--- src/rtl/ireq_arbiter.sv ---
// Packet-atomic round-robin arbiter (DB vs NWRITE/NREAD) onto the SRIO ireq stream with length policing.
// Optional IREQ_ARB_DB_PRIO_EN: doorbell source gets strict priority on ties instead of round-robin.
module ireq_arbiter #(
  parameter int MAX_BEATS = 33,
  parameter int CNT_W     = 16
) (
  input  logic             log_clk,
  input  logic             log_rst,
  input  logic             db_tvalid,
  output logic             db_tready,
  input  logic             db_tlast,
  input  logic [63:0]      db_tdata,
  input  logic [7:0]       db_tkeep,
  input  logic [31:0]      db_tuser,
  input  logic             nw_tvalid,
  output logic             nw_tready,
  input  logic             nw_tlast,
  input  logic [63:0]      nw_tdata,
  input  logic [7:0]       nw_tkeep,
  input  logic [31:0]      nw_tuser,
  output logic             ireq_tvalid_o,
  input  logic             ireq_tready_in,
  output logic             ireq_tlast_o,
  output logic [63:0]      ireq_tdata_o,
  output logic [7:0]       ireq_tkeep_o,
  output logic [31:0]      ireq_tuser_o,
  input  logic             err_clr,
  output logic             len_err,
  output logic [CNT_W-1:0] db_pkt_cnt,
  output logic [CNT_W-1:0] nw_pkt_cnt
);

  localparam int BW = $clog2(MAX_BEATS + 1);

  typedef enum logic [1:0] {S_IDLE, S_GNT_DB, S_GNT_NW, S_DRAIN} state_t;

  state_t           r_state;
  logic             r_drain_nw;
  logic             r_last_nw;
  logic [BW-1:0]    r_beat_cnt;
  logic             r_len_err;
  logic [CNT_W-1:0] r_db_cnt;
  logic [CNT_W-1:0] r_nw_cnt;

  logic w_sel_db, w_sel_nw, w_granted;
  logic w_src_vld, w_src_last, w_at_max, w_acc, w_pkt_end, w_len_set;
  logic w_drain_end, w_pick_db;

  assign w_sel_db   = (r_state == S_GNT_DB);
  assign w_sel_nw   = (r_state == S_GNT_NW);
  assign w_granted  = w_sel_db | w_sel_nw;
  assign w_src_vld  = w_sel_db ? db_tvalid : nw_tvalid;
  assign w_src_last = w_sel_db ? db_tlast  : nw_tlast;
  assign w_at_max   = (r_beat_cnt == BW'(MAX_BEATS - 1));

  // Payload is a pure mux of the granted source; zero whenever nothing is granted.
  assign ireq_tvalid_o = w_granted & w_src_vld;
  assign ireq_tlast_o  = w_granted & (w_src_last | w_at_max);
  assign ireq_tdata_o  = w_sel_db ? db_tdata : (w_sel_nw ? nw_tdata : 64'd0);
  assign ireq_tkeep_o  = w_sel_db ? db_tkeep : (w_sel_nw ? nw_tkeep : 8'd0);
  assign ireq_tuser_o  = w_sel_db ? db_tuser : (w_sel_nw ? nw_tuser : 32'd0);

  assign db_tready = (w_sel_db & ireq_tready_in) | ((r_state == S_DRAIN) & ~r_drain_nw);
  assign nw_tready = (w_sel_nw & ireq_tready_in) | ((r_state == S_DRAIN) &  r_drain_nw);

  assign w_acc       = ireq_tvalid_o & ireq_tready_in;
  assign w_pkt_end   = w_acc & (w_src_last | w_at_max);
  assign w_len_set   = w_acc & w_at_max & ~w_src_last;
  assign w_drain_end = (r_state == S_DRAIN) &
                       (r_drain_nw ? (nw_tvalid & nw_tlast) : (db_tvalid & db_tlast));

`ifdef IREQ_ARB_DB_PRIO_EN
  assign w_pick_db = db_tvalid;
`else
  // On a tie the doorbell wins only if the data path was served last.
  assign w_pick_db = db_tvalid & (~nw_tvalid | r_last_nw);
`endif

  always_ff @(posedge log_clk) begin
    if (log_rst) begin
      r_state    <= S_IDLE;
      r_drain_nw <= 1'b0;
      r_last_nw  <= 1'b1;
      r_beat_cnt <= '0;
      r_len_err  <= 1'b0;
      r_db_cnt   <= '0;
      r_nw_cnt   <= '0;
    end else begin
      case (r_state)
        S_IDLE: begin
          if (w_pick_db)      r_state <= S_GNT_DB;
          else if (nw_tvalid) r_state <= S_GNT_NW;
        end
        S_GNT_DB, S_GNT_NW: begin
          if (w_pkt_end) begin
            r_beat_cnt <= '0;
            r_last_nw  <= w_sel_nw;
            if (w_sel_db) r_db_cnt <= r_db_cnt + CNT_W'(1);
            else          r_nw_cnt <= r_nw_cnt + CNT_W'(1);
            if (w_src_last) begin
              r_state <= S_IDLE;
            end else begin
              r_state    <= S_DRAIN;
              r_drain_nw <= w_sel_nw;
            end
          end else if (w_acc) begin
            r_beat_cnt <= r_beat_cnt + BW'(1);
          end
        end
        S_DRAIN: begin
          if (w_drain_end) r_state <= S_IDLE;
        end
        default: r_state <= S_IDLE;
      endcase

      if (w_len_set)    r_len_err <= 1'b1;
      else if (err_clr) r_len_err <= 1'b0;
    end
  end

  assign len_err    = r_len_err;
  assign db_pkt_cnt = r_db_cnt;
  assign nw_pkt_cnt = r_nw_cnt;

endmodule

--- config.mk ---
export PLATFORM = asap7
export DESIGN_NAME = ireq_arbiter
export DESIGN_NICKNAME = d
export VERILOG_FILES = /design/src/rtl/ireq_arbiter.sv
export SDC_FILE = /design/constraint.sdc
export NUM_CORES = 1
export LEC_CHECK = 0
export BUFFER_PORTS_ARGS = -buffer_cell BUFx2_ASAP7_75t_R
export CAP_MARGIN = 30
export CORE_ASPECT_RATIO = 2
export CORE_MARGIN = 1
export CORE_UTILIZATION = 36
export CORNER = BC
export CTS_CLUSTER_SIZE = 16
export DETAILED_ROUTE_END_ITERATION = 6
export GPL_TIMING_DRIVEN = 0
export PLACE_DENSITY_LB_ADDON = 0.25
export SYNTH_ARGS = -nofsm -noshare
export SYNTH_HDL_FRONTEND = slang
export SYNTH_SLANG_ARGS = --single-unit
--- constraint.sdc ---
# times in ps, capacitances in fF
create_clock -name log_clk -period 200 [get_ports log_clk]
set_input_delay 10 -clock log_clk [delete_from_list [all_inputs] [get_ports log_clk]]
set_output_delay 10 -clock log_clk [all_outputs]
set_load 1 [all_outputs]
## Word level (Yosys, flattened, before mapping)

Cells that the tools add are included.

| word-level totals | value |
|---|---|
| register bits after elaboration | 43 |
| word-level logic and storage cells | 69 |

| cells by class | value |
|---|---|
| $add $sub $neg | 3 |
| equal/unequal tests | 7 |
| mux-type cells | 19 |
| bitwise operators | 23 |
| reduce and logical (&&, ||, !) cells | 10 |

Operators by type and width:

| cell | count |
|---|---|
| $mux W64 | 2 |
| $mux W32 | 2 |
| $add A16 B1 Y16 const B | 2 |
| $mux W8 | 2 |
| $and A1 B1 Y1 | 14 |
| $mux W6 | 2 |
| $reduce_and A3 Y1 | 4 |
| $mux W2 | 5 |
| $add A6 B1 Y6 const B | 1 |
| $eq A6 B6 Y1 const B | 1 |
| $pmux W2 S3 | 1 |
| $mux W1 | 5 |
| $or A1 B1 Y1 | 5 |
| $eq A2 B2 Y1 const B | 2 |
| $ne A2 B2 Y1 const B | 2 |
| $not A1 Y1 | 4 |
| $reduce_and A2 Y1 | 2 |
| $reduce_bool A2 Y1 | 2 |
| $ne A3 B3 Y1 const B | 1 |
| $eq A2 B1 Y1 const B | 1 |
| $logic_not A2 Y1 | 1 |
| $reduce_or A2 Y1 | 1 |

## Longest topological paths before layout

Gate-level depths: netlist of run 1.

| logic depth | value |
|---|---|
| depth in word-level cells | 7 |
| mapped depth | 8 |
| depth with buffers taken out | 6 |

## Worst setup path after synthesis of run 1

OpenSTA, ideal clock, no wires.

| timing path | value |
|---|---|
| path kind | register -> register |
| from | reg r_state[1] |
| to | reg r_beat_cnt[3] |
| library setup time | 15.0 ps |
| arrival time | 215.7 ps |
| setup slack | -30.7 ps |
| cell stages (with the launch flop) | 9 |
| path through | DFFHQNx1 INVx3 OR3x1 AO21x1 BUFx6f BUFx2 OR4x1 XOR2x2 AND2x2 |

| on the way | value |
|---|---|
| cells in the longest elaborated chain, start to end | 7 |
| elaborated cells on any way between the ends | 13 |
| those cells by class | eq/ne (2); mux (3); bitwise (5); reduce/logical (3) |

Ends and longest elaborated chain:

| element | line | source |
|---|---|---|
| start, declared | 37 | `state_t r_state;` |
| start signal, assigned | 81 | `r_state <= S_IDLE;` |
| start signal, assigned | 91 | `if (w_pick_db) r_state <= S_GNT_DB;` |
| start signal, assigned | 92 | `else if (nw_tvalid) r_state <= S_GNT_NW;` |
| $eq A2 B1 Y1 / $eq A2 B2 Y1 (equally long branches) | 49, 89, 50 |  |
| $or A1 B1 Y1 / $mux W1 (equally long branches) | 51, 52 |  |
| $and A1 B1 Y1 | 57 | `assign ireq_tvalid_o = w_granted & w_src_vld;` |
| $and A1 B1 Y1 | 66 | `assign w_acc = ireq_tvalid_o & ireq_tready_in;` |
| $and A1 B1 Y1 | 67 | `assign w_pkt_end = w_acc & (w_src_last \| w_at_max);` |
| $reduce_bool A2 Y1 (no line) | -- |  |
| $reduce_and A2 Y1 (no line) | -- |  |
| end signal, assigned | 107 | `r_beat_cnt <= r_beat_cnt + BW'(1);` |
| end, declared | 40 | `logic [BW-1:0] r_beat_cnt;` |

Several ways; a longest one is shown, not always the timed one.
A chain may end at the register's enable or synchronous reset.

## Final worst setup path of run 1

| timing path | value |
|---|---|
| from | reg r_state[0] |
| to | reg r_beat_cnt[3] |

The elaborated chain is that of the path after synthesis.

==> results.md, run 1 <==
* Status: finished with violations
* Failing checks: setup timing
* CP top delay family: simple AND/OR/NAND/NOR gates
* Share of layout cells above drive strength 1 at 0.7682
* Largest net degree at the start of global routing at 14
* Synth-to-layout area growth at 93.09%
* Pwr Density at ~23,000 nW/um^2
* RSZ-0062 raised after global routing: yes
* Placer Congestion at between 0.5 and 0.6
* Max-Cap Viols at 0
* Adder-cell share of the synthesized area at 0
* Final Cycle Share at 1.092
* Skew-Pair Late Insertion Delay at about 43 ps
* Synthesized instance count at about 400
* Synth warn at 1
* CTS max path bufs at 2
* Simple-Gate Fraction of Synth Area at 0.2329
* Ys async rst share at 0
* Max IR drop VDD at roughly 5800 uV
* Detail Route Antenna Nets at 0
* GR Util M3 at 0.3259
* DR WL/cell at between 2 and 3 um
* CP endpoint kind: flip-flop
* TritonCTS Sinks at 43
* Final worst setup slack at -18.39 ps
* Seq/Total Area, Yosys at 0.2561
* M4 Resource Use GR at 0.07025
* Grt peak-use layer: M3
* Syn_nets at 615
* Slowest stage cell, crit path: DFFHQNx1
* Inst Count DP at 874
* DRC at 0
* CP Data Arrival Time at 256 ps
* Die area at between 150 and 200 um^2
* # diodes at 0
* FF+latch count, synth at 43
* Clk_skew at around 2.3 ps
* Cell area after synthesis at 48.96 um^2
* Area share of the largest cell type after synthesis at 0.2787
* Xor/xnor cell area share of the yosys netlist at 0.05301
* Leakage power at ~67 nW
* Multi-input gate area at 34.23 um^2
* Synth cell types at 30
* Core ar. at 133.0 um^2
* Slew @ Worst Pin at roughly 47 ps
* WP data required at between 200 and 250 ps
* Reg area at between 10 and 15 um^2
* Layout Nets at 1,052
* GR Util M2 at 0.2375
* CTS tree: done
* First DRT Iteration DRCs at 87
* DIE HEIGHT at 18.49 um
* Worst relative slew slack at 0.8521
* Total power draw at about 2.2 mW
* Slew Limit Fails at 0
* Final hold viol count at 0
* Primary FF master, synth: DFFHQNx1
* Initial Utilization at 0.3682
* First-pass GRT wire length at 3366 um
* Crit-path cells: BUFx3 > INVx4 > OR3x1 > AO21x2 > BUFx6f > BUFx12f > OR4x1 > XOR2x2 > AND2x2
* Setup crit start kind: flip-flop
* Detailed Place HPWL at about 1800 um
* Die X at about 10 um
* Vias per inst at 6.662
* Compound-gate portion of the synthesized area at 0.3657
* Std cell rows at 60
* Total track usage at 0.1455
* CP Max Fanout at 6
* Final setup fails at between 100 and 150
* Critical Path Max Stage Delay at just over 40 ps
* Top post-synthesis cells by area: AO22x1 (28%), DFFHQNx1 (26%), BUFx2 (4.5%)
* Detailed-route via count at 6,376
* Pre-Repair DR Iteration Count at 4
* Final cell count without fillers at between 900 and 1,000
* Largest family of logic cells by synthesized area: compound AO/OA/AOI/OAI gates
* Final core utilization at 0.7110
* PortBufs at between 300 and 400
* Max Freq at approximately 4.6 GHz
* Critical path type: reg2reg
* Min Tclk post-route at roughly 220 ps
* CTS Root Cell: BUFx4
* Syn avg cell area at between 0.1 and 0.15 um^2
* Crit path buf inv count at 4
* Fill cells at around 670
* Congestion Overflow GR at 0
* Num CTS Buffers at 5
* Number of global-route vias before repair at just over 6,000
* Hold Path Class: in2reg
* H-tree depth at 2
* I/O Pins at between 300 and 400
* Final WL at 2425 um
* Clock transition at path regs at 19 ps
* Largest area contributor in the synthesized netlist: AO22x1
* Worst Hold Slack at 4.957 ps
[cell usage after synthesis (4+ instances only)]
library cell / count
OR3x1: 19
INVx1: 41
BUFx2: 30
XNOR2x2: 13
AND2x2: 23
OA21x2: 4
AO22x1: 104
NOR2x1: 9
AND3x1: 21
OR4x1: 17
AO21x1: 8
OR2x2: 5
OAI21x1: 16
OR5x1: 9
OA211x2: 6
DFFHQNx1: 43
AOI21x1: 5
NAND2x1: 9
[kinds of logic after synthesis]
group                  count (synthesis)
flip-flops                            43
buffers and inverters                 77
AND/OR/NAND/NOR                      120
XOR/XNOR                              16
AO/OA/AOI/OAI                        143
[final cells by class]
type	instances	area share
Clock inverter	1	0.0007711
Tap cell	120	0.03701
Buffer	31	0.05275
Sequential cell	43	0.1333
Inverter	43	0.02067
Multi-Input combinational cell	279	0.3621
Clock buffer	7	0.006940
Timing Repair Buffer	433	0.3865
[worst reg2reg max path, stage by stage (launching register included)]
cell	delay, ps
DFFHQNx1	41
BUFx3	18
INVx4	8
OR3x1	22
AO21x2	22
BUFx6f	16
BUFx12f	15
OR4x1	30
XOR2x2	27
AND2x2	14
[timing repair]
item,in CTS,in global routing
setup buffers,41,9
gates cloned,24,1
endpoints found under the hold margin,5,0
gates resized for setup,355,16
pin swaps,75,39
endpoints found under the setup margin,141,147
hold buffers,5,0
[cells in the final DEF, fill, tap and decap left out, types with 3 or more instances in the layout]
cell type and n:
BUFx2 265, BUFx3 140, AO22x2 101, BUFx6f 48, INVx1 41, DFFHQNx1 39
AND2x2 20, AND3x1 19, OR3x1 18, OR4x1 17, OAI21x1 16, XNOR2x2 13
BUFx12f 11, OR5x1 9, NAND2x1 8, NOR2x1 8, AO21x1 7, OA211x2 6
BUFx4 6, AOI21x1 5, OR2x2 5, OA21x2 4, DFFHQNx2 4, AND2x4 3
AO22x1 3
[flip-flops by register name, indices dropped and copies added (netlist names)]
register,cells
db_pkt_cnt,16
len_err,1
nw_pkt_cnt,16
r_beat_cnt,6
r_drain_nw,1
r_last_nw,1
r_state,2
[power breakdown]
group          switching [mW]  internal, mW  total, mW
registers             0.00939         0.337      0.346
clock network           0.110        0.0756      0.186
logic                   0.603          1.06       1.66
total                   0.723          1.47       2.19
[per-stage QoR]
step	setup slack, ps	TNS, ps	area, um^2
floorplan	-20.27	-331.2	49.27
global placement	-30.19	-635.0	78.64
detailed placement	-31.37	-678.2	78.64
CTS	-22.15	-1610	93.36
global route	-22.78	-2197	94.54
finish	-18.39	-1457	94.54
[routing by layer]
layer | share of wire | routed length, um | up-vias
M3 | 0.50 | 1213 | 594
M6 | 0 | 0 | 0
M2 | 0.26 | 631 | 3239
M7 | 0 | 0 | -
M4 | 0.16 | 382 | 185
M1 | - | - | 2358
M5 | 0.081 | 197 | 0
[worst paths after layout]
check / from / to / slack [ps] / depth (start not counted)
max: r_state[0]$_SDFFE_PP0P_ / r_beat_cnt[3]$_SDFFE_PP0P_ / -18 / 9
min: log_rst / r_last_nw$_SDFFE_PP1P_ / 5 / 3
max reg2reg: r_state[0]$_SDFFE_PP0P_ / r_beat_cnt[3]$_SDFFE_PP0P_ / -18 / 9
min reg2reg: nw_pkt_cnt[6]$_SDFFE_PP0P_ / nw_pkt_cnt[6]$_SDFFE_PP0P_ / 49 / 2
Note: power is estimated with default switching activity, not from simulation.
==> run 2, diff against run 1 <==
- SETUP_SLACK_MARGIN: unset -> 10.0
- SKIP_CTS_REPAIR_TIMING: unset -> 1
==> run 2 against run 1 <==
The run still ends with setup timing unresolved. Global-route usage down 0.88 points. Combinational power down 18%. Maximum frequency down 3.5%. Die area unchanged. Non-clock buffer count down 25. Register-to-register slack worse by 8 ps. Total power down 12%. Clock-buffer cell count down 1. Critical path type unchanged. Critical endpoint unchanged. Largest cell class unchanged. Highest routed layer unchanged.
==> results.md, run 2 (same netlist as run 1, synthesis figures left out) <==
* Core ar. at 133.0 um^2 (unchanged)
* Slew Limit Fails at 0 (unchanged)
* Std cell rows at 60 (unchanged)
* Final Cycle Share at 1.131 (+0.03912)
* CTS Root Cell: BUFx4
* Detail Route Antenna Nets at 0 (unchanged)
* Leakage power at 60.62 nW (-9.3%)
* CTS max path bufs at 2 (unchanged)
* Final worst setup slack at -26.21 ps (-7.823 ps)
* Wire length on M4 at 477 um (+25%)
* Hold Path Class: in2reg
* Number of global-route vias before repair at 5,733 (-7.9%)
* TritonCTS Sinks at 43 (unchanged)
* Initial Utilization at 0.3682 (unchanged)
* Skew-Pair Late Insertion Delay at 44 ps (about the same)
* Worst Hold Slack at 3.474 ps (-1.483 ps)
* CP endpoint kind: flip-flop
* R2R Setup Slk at -26 ps (-8 ps)
* Detailed Place HPWL at 2005 um (+9.2%)
* Share of layout cells above drive strength 1 at 0.7180 (-0.05024)
* Final cell count without fillers at 932 (-2.6%)
* Final setup fails at 147 (+11%)
* Sw Share at 0.3408 (+0.01121)
* Min Tclk post-route at 226.2 ps (+7.823 ps)
* Worst relative slew slack at 0.8742 (+0.02210)
* Layout Nets at 1,027 (-2.4%)
* Max Freq at 4.421 GHz (-3.5%)
* Flop pwr share at 0.180 (+0.022)
* RR Endpoint: r_beat_cnt[3]$_SDFFE_PP0P_
* Pint at 1.271 mW (-14%)
* First DRT Iteration DRCs at 142 (+63%)
* Status: finished with violations
* P_sw at 0.6570 mW (-9.1%)
* Congestion Overflow GR at 0 (unchanged)
* Clock transition at path regs at 21 ps (+2 ps)
* DR WL/cell at 2.560 um (+1.0%)
* Slew @ Worst Pin at 40.26 ps (-7.071 ps)
* Placer Congestion at 0.6306 (+7.1%)
* Total track usage at 0.1367 (-0.008763)
* Detailed-route via count at 6,247 (-2.0%)
* Die area at 189.5 um^2 (unchanged)
* R2R depth at 9 (unchanged)
* Setup crit start kind: flip-flop
* Failing checks: setup timing
* First-pass GRT wire length at 3168 um (-5.9%)
* Die X at 10.25 um (unchanged)
* Critical path type: reg2reg
* Logic pwr share at 0.705 (-0.052)
* DRC at 0 (unchanged)
* I/O Pins at 357 (unchanged)
* Commonest non-fill, non-tap cells in the layout: BUFx2 (284), BUFx3 (118), AO22x2 (68), INVx1 (41), DFFHQNx1 (40)
* WP data required at 239 ps (+2 ps)
* Num CTS Buffers at 5 (unchanged)
* Hold path endpoint: r_state[1]$_SDFFE_PP0P_
* CP Data Arrival Time at 266 ps (+10 ps)
* # diodes at 0 (unchanged)
* Commonest non-fill, non-tap cell in the layout: BUFx2
* Max-Cap Viols at 0 (unchanged)
* Pre-Repair DR Iteration Count at 4 (unchanged)
* H-tree depth at 2 (unchanged)
* Hold_sp: nw_tlast
* Pwr Density at 21,620 nW/um^2 (-6.8%)
* Final WL at 2386 um (-1.6%)
* RSZ-0062 raised after global routing: yes
* Routed length on M3 at 1100 um (-9.3%)
* Setup_tns at -2100 ps (-643.4 ps)
* DIE HEIGHT at 18.49 um (unchanged)
* Clock power share at 0.115 (+0.030)
* CP Max Fanout at 6 (unchanged)
* Inst Count DP at 874 (unchanged)
* Synth-to-layout area growth at 82.10%
* Clk_skew at 2.754 ps (+0.4262 ps)
* Routed M2 length at 627 um (-0.63%)
* Dpl ws at -31.94 ps (-0.5699 ps)
* Hold Path Depth at 5 (+2)
* Vias per inst at 6.703 (+0.60%)
* Max IR drop VDD at 5491 uV (-5.4%)
* Largest net degree at the start of global routing at 15 (+1)
* Final hold viol count at 0 (unchanged)
* CTS tree: done
* Crit Reg-Reg Startpoint: r_state[0]$_SDFFE_PP0P_
* PortBufs at 355 (unchanged)
## run 2: cell types whose count changed in the layout (fill, tap and decap cells not counted), moves of 9 or more
cell	before	now
BUFx12f	11	2
AO22x2	101	68
BUFx3	140	118
BUFx6f	48	34
AO22x1	3	36
BUFx2	265	284
## run 2: worst max-delay path: stages, from the launching register on
cell and delay, ps:
DFFHQNx1 45, BUFx3 19, INVx4 7, OR3x1 26
AO21x2 22, BUFx6f 15, BUFx12f 14, OR4x1 30
XOR2x2 27, AND2x2 14
## run 2: how the worst max path moves through the flow
stage | start | to | slack [ps] | depth (start not counted)
floorplan | nw_pkt_cnt[3]$_SDFFE_PP0P_ | nw_pkt_cnt[14]$_SDFFE_PP0P_ | -20 | 6
global placement | r_state[1]$_SDFFE_PP0P_ | r_beat_cnt[3]$_SDFFE_PP0P_ | -30 | 8
detailed placement | nw_pkt_cnt[3]$_SDFFE_PP0P_ | nw_pkt_cnt[14]$_SDFFE_PP0P_ | -32 | 6
CTS | r_state[0]$_SDFFE_PP0P_ | ireq_tkeep_o[2] | -48 | 6
global route | r_state[0]$_SDFFE_PP0P_ | nw_pkt_cnt[11]$_SDFFE_PP0P_ | -31 | 9
finish | r_state[0]$_SDFFE_PP0P_ | r_beat_cnt[3]$_SDFFE_PP0P_ | -26 | 9
## run 2: final cells by class
| class | instances | area, um^2 |
|---|---|---|
| repair buffers | 405 | 32.34 |
| clock buffers | 6 | 0.7436 |
| plain buffers | 34 | 4.287 |
| clock inverters | 2 | 0.1750 |
| flip-flops and latches | 43 | 12.58 |
| multi-input cells | 279 | 33.58 |
| well taps | 120 | 3.499 |
| inverters | 43 | 1.954 |
| fillers | 744 | 43.81 |
## run 2: power by group through the flow
stage                     sequential [mW]  combinational, mW  clock, mW
after floorplan                     0.358              0.510          0
after global placement              0.359              0.943          0
after detailed placement            0.359              0.951          0
after CTS                           0.346              0.952      0.221
after global routing                0.347               1.40      0.230
final                               0.346               1.36      0.222
## run 2: per-layer routing
layer / global-route usage / vias to the layer above / share of wire
M1: - / 2307 / -
M2: 0.2484 / 3126 / 0.26
M3: 0.2687 / 664 / 0.46
M4: 0.09249 / 150 / 0.20
M5: 0.06405 / 0 / 0.075
M6: 0 / 0 / 0
M7: 0 / - / 0
## run 2: metrics by stage
stage                       util  area [um^2]  power, mW
after floorplan                -        49.27     0.8677
after global placement    0.5914        78.64      1.302
after detailed placement  0.5914        78.64      1.310
after CTS                 0.5984        79.56      1.519
after global routing      0.6705        89.16      1.977
final                     0.6705        89.16      1.928
==> run 3, diff against run 2 <==
- REMOVE_ABC_BUFFERS: unset -> 1
- clock period: 200 -> 194 ps (I/O delays scaled with it)
==> run 3 against run 2 <==
The flow still finishes with violations (setup timing). Final area shrank 2.3%. Sequential power grew 5%. Routed wire length grew 1.6%. Global-route usage shrank 0.087 points. Critical path depth shrank 4. Largest power group unchanged.
==> results.md, run 3 (same netlist as run 1, synthesis figures left out) <==
* Status: finished with violations
* Failing checks: setup timing
* Crit path buf inv count at 3 (-1)
* M4 Resource Use GR at 0.1401 (+0.04758)
* Hold Path Depth at 4 (-1)
* Clk_skew at 3.268 ps (+0.5133 ps)
* PortBufs at 356 (+0.28%)
* Max Freq at 4.173 GHz
* GR Util M3 at 0.2210 (-0.04769)
* CP endpoint kind: output port
* Flop pwr share at 0.181 (about the same)
* Crit Reg-Reg Startpoint: r_state[1]$_SDFFE_PP0P_
* Worst Hold Slack at 6.538 ps (+3.065 ps)
* Setup crit start kind: flip-flop
* CP top delay family: flip-flops
* RSZ-0062 raised after global routing: yes
* H-tree depth at 2 (unchanged)
* RR Endpoint: db_pkt_cnt[12]$_SDFFE_PP0P_
* Share of layout cells above drive strength 1 at 0.7290 (+0.01103)
* Num CTS Buffers at 5 (unchanged)
* Total track usage at 0.1359 (-0.0008673)
* Multi-input gate area at 34.34 um^2 (+2.3%)
* P_sw at 0.7025 mW (+6.9%)
* Clock transition at path regs at 20 ps (about the same)
* Slew @ Worst Pin at 159.0 ps (+118.8 ps)
* CTS max path bufs at 2 (unchanged)
* Congestion Overflow GR at 0 (unchanged)
* Placer Congestion at 0.6648 (+5.4%)
* Slowest stage cell, crit path: DFFHQNx2
* Final WL at 2425 um (+1.6%)
* Number of global-route vias before repair at 5,411 (-5.6%)
* Clock power share at 0.114 (about the same)
* Hold Path Class: in2reg
* Std cell rows at 60 (unchanged)
* Pint at 1.309 mW (+3.0%)
* First DRT Iteration DRCs at 102 (-28%)
* Skew-Pair Late Insertion Delay at 45 ps (about the same)
* R2R Setup Slk at -42 ps (-16 ps)
* WP data required at 184 ps (-55 ps)
* DIE HEIGHT at 18.49 um (unchanged)
* Layout Nets at 1,001 (-2.5%)
* Max IR drop VDD at 6604 uV (+20%)
* Fill cells at 748 (+0.54%)
* CP Data Arrival Time at 230 ps (-36 ps)
* Core ar. at 133.0 um^2 (unchanged)
* Max-Cap Viols at 0 (unchanged)
* Die area at 189.5 um^2 (unchanged)
* Initial Utilization at 0.3682 (unchanged)
* Final Cycle Share at 1.235
* Dpl ws at -99.11 ps (-67.18 ps)
* Grt peak-use layer: M2
* Pre-Repair DR Iteration Count at 3 (-1)
* First-pass GRT wire length at 3109 um (-1.9%)
* Hold path endpoint: r_state[1]$_SDFFE_PP0P_
* GR Util M2 at 0.2698 (+0.02147)
* CP Max Fanout at 70 (+64)
* Reg area at 12.60 um^2 (+0.12%)
* Slew Limit Fails at 0 (unchanged)
* Critical path type: reg2out
* Detailed Place HPWL at 1865 um (-7.0%)
* Sw Share at 0.3492 (+0.008335)
* Die X at 10.25 um (unchanged)
* Largest net degree at the start of global routing at 109 (+94)
* Logic pwr share at 0.705 (about the same)
* Commonest non-fill, non-tap cells in the layout: BUFx2 (272), BUFx3 (118), AO22x2 (83), INVx1 (41), DFFHQNx1 (39)
* TritonCTS Sinks at 43 (unchanged)
* Crit-path cells: INVx4 > AND2x6 > BUFx16f > AO22x2 > BUFx3
* Final worst setup slack at -45.66 ps (-19.45 ps)
* I/O Pins at 357 (unchanged)
* Commonest non-fill, non-tap cell in the layout: BUFx2
* R2R depth at 7 (-2)
* Pwr Density at 23,090 nW/um^2 (+6.8%)
* Critical Path Max Stage Delay at 56 ps (+11 ps)
* CTS tree: done
* Final setup fails at 149 (+1.4%)
* Worst relative slew slack at 0.5030 (-0.3711)
* # diodes at 0 (unchanged)
* Setup_tns at -5069 ps (-2969 ps)
* Final hold viol count at 0 (unchanged)
* Hold_sp: db_tlast
* CTS Root Cell: BUFx4
* Total power draw at 2.012 mW (+4.4%)
* Detail Route Antenna Nets at 0 (unchanged)
* Synth-to-layout area growth at 77.96%
* DR WL/cell at 2.677 um (+4.6%)
* Min Tclk post-route at about 240 ps
* Detailed-route via count at 6,075 (-2.8%)
* Vias per inst at 6.705 (about the same)
* Leakage power at 58.14 nW (-4.1%)
* DRC at 0 (unchanged)
-- run 3: metrics by stage --
| step | cells | cell area, um^2 | util |
|---|---|---|---|
| after floorplan | 365 | 46.36 | - |
| after global placement | 841 | 75.82 | 0.5702 |
| after detailed placement | 841 | 75.82 | 0.5702 |
| after CTS | 849 | 76.73 | 0.5771 |
| after global routing | 906 | 87.13 | 0.6553 |
| final | 906 | 87.13 | 0.6553 |
-- run 3: layout make-up --
cell class	instances	share of cell area
clock buffers	6	0.008534
clock inverters	2	0.002008
inverters	43	0.02242
multi-input cells	284	0.3941
flip-flops and latches	43	0.1446
well taps	120	0.04016
repair buffers	408	0.3882
-- run 3: layer usage --
metal,wire length [um],up-vias
M7,0,-
M6,0,0
M5,154,0
M4,582,145
M3,1010,700
M2,678,2969
M1,-,2261
-- run 3: worst max path at each step --
| stage | endpoint | from | depth (start not counted) | slack [ps] |
|---|---|---|---|---|
| finish | ireq_tuser_o[26] | r_state[1]$_SDFFE_PP0P_ | 5 | -46 |
| global route | ireq_tkeep_o[3] | r_state[1]$_SDFFE_PP0P_ | 5 | -45 |
| CTS | ireq_tdata_o[27] | r_state[1]$_SDFFE_PP0P_ | 4 | -118 |
| detailed placement | nw_pkt_cnt[4]$_SDFFE_PP0P_ | r_state[1]$_SDFFE_PP0P_ | 5 | -99 |
| global placement | nw_pkt_cnt[5]$_SDFFE_PP0P_ | r_state[1]$_SDFFE_PP0P_ | 6 | -93 |
| floorplan | nw_pkt_cnt[5]$_SDFFE_PP0P_ | r_state[1]$_SDFFE_PP0P_ | 6 | -71 |
-- run 3: power by group through the flow --
stage	logic (mW)	registers (mW)	clock network [mW]
detailed placement	0.917	0.384	0
global route	1.46	0.365	0.238
finish	1.42	0.365	0.229
global placement	0.911	0.384	0
CTS	0.922	0.371	0.229
floorplan	0.453	0.381	0
-- run 3: worst register-to-register path, stage by stage (launching register included) --
cell	delay, ps
DFFHQNx2	57
BUFx6f	20
OR3x2	30
AO21x2	28
BUFx3	19
OR4x1	35
XNOR2x2	26
AND2x2	14
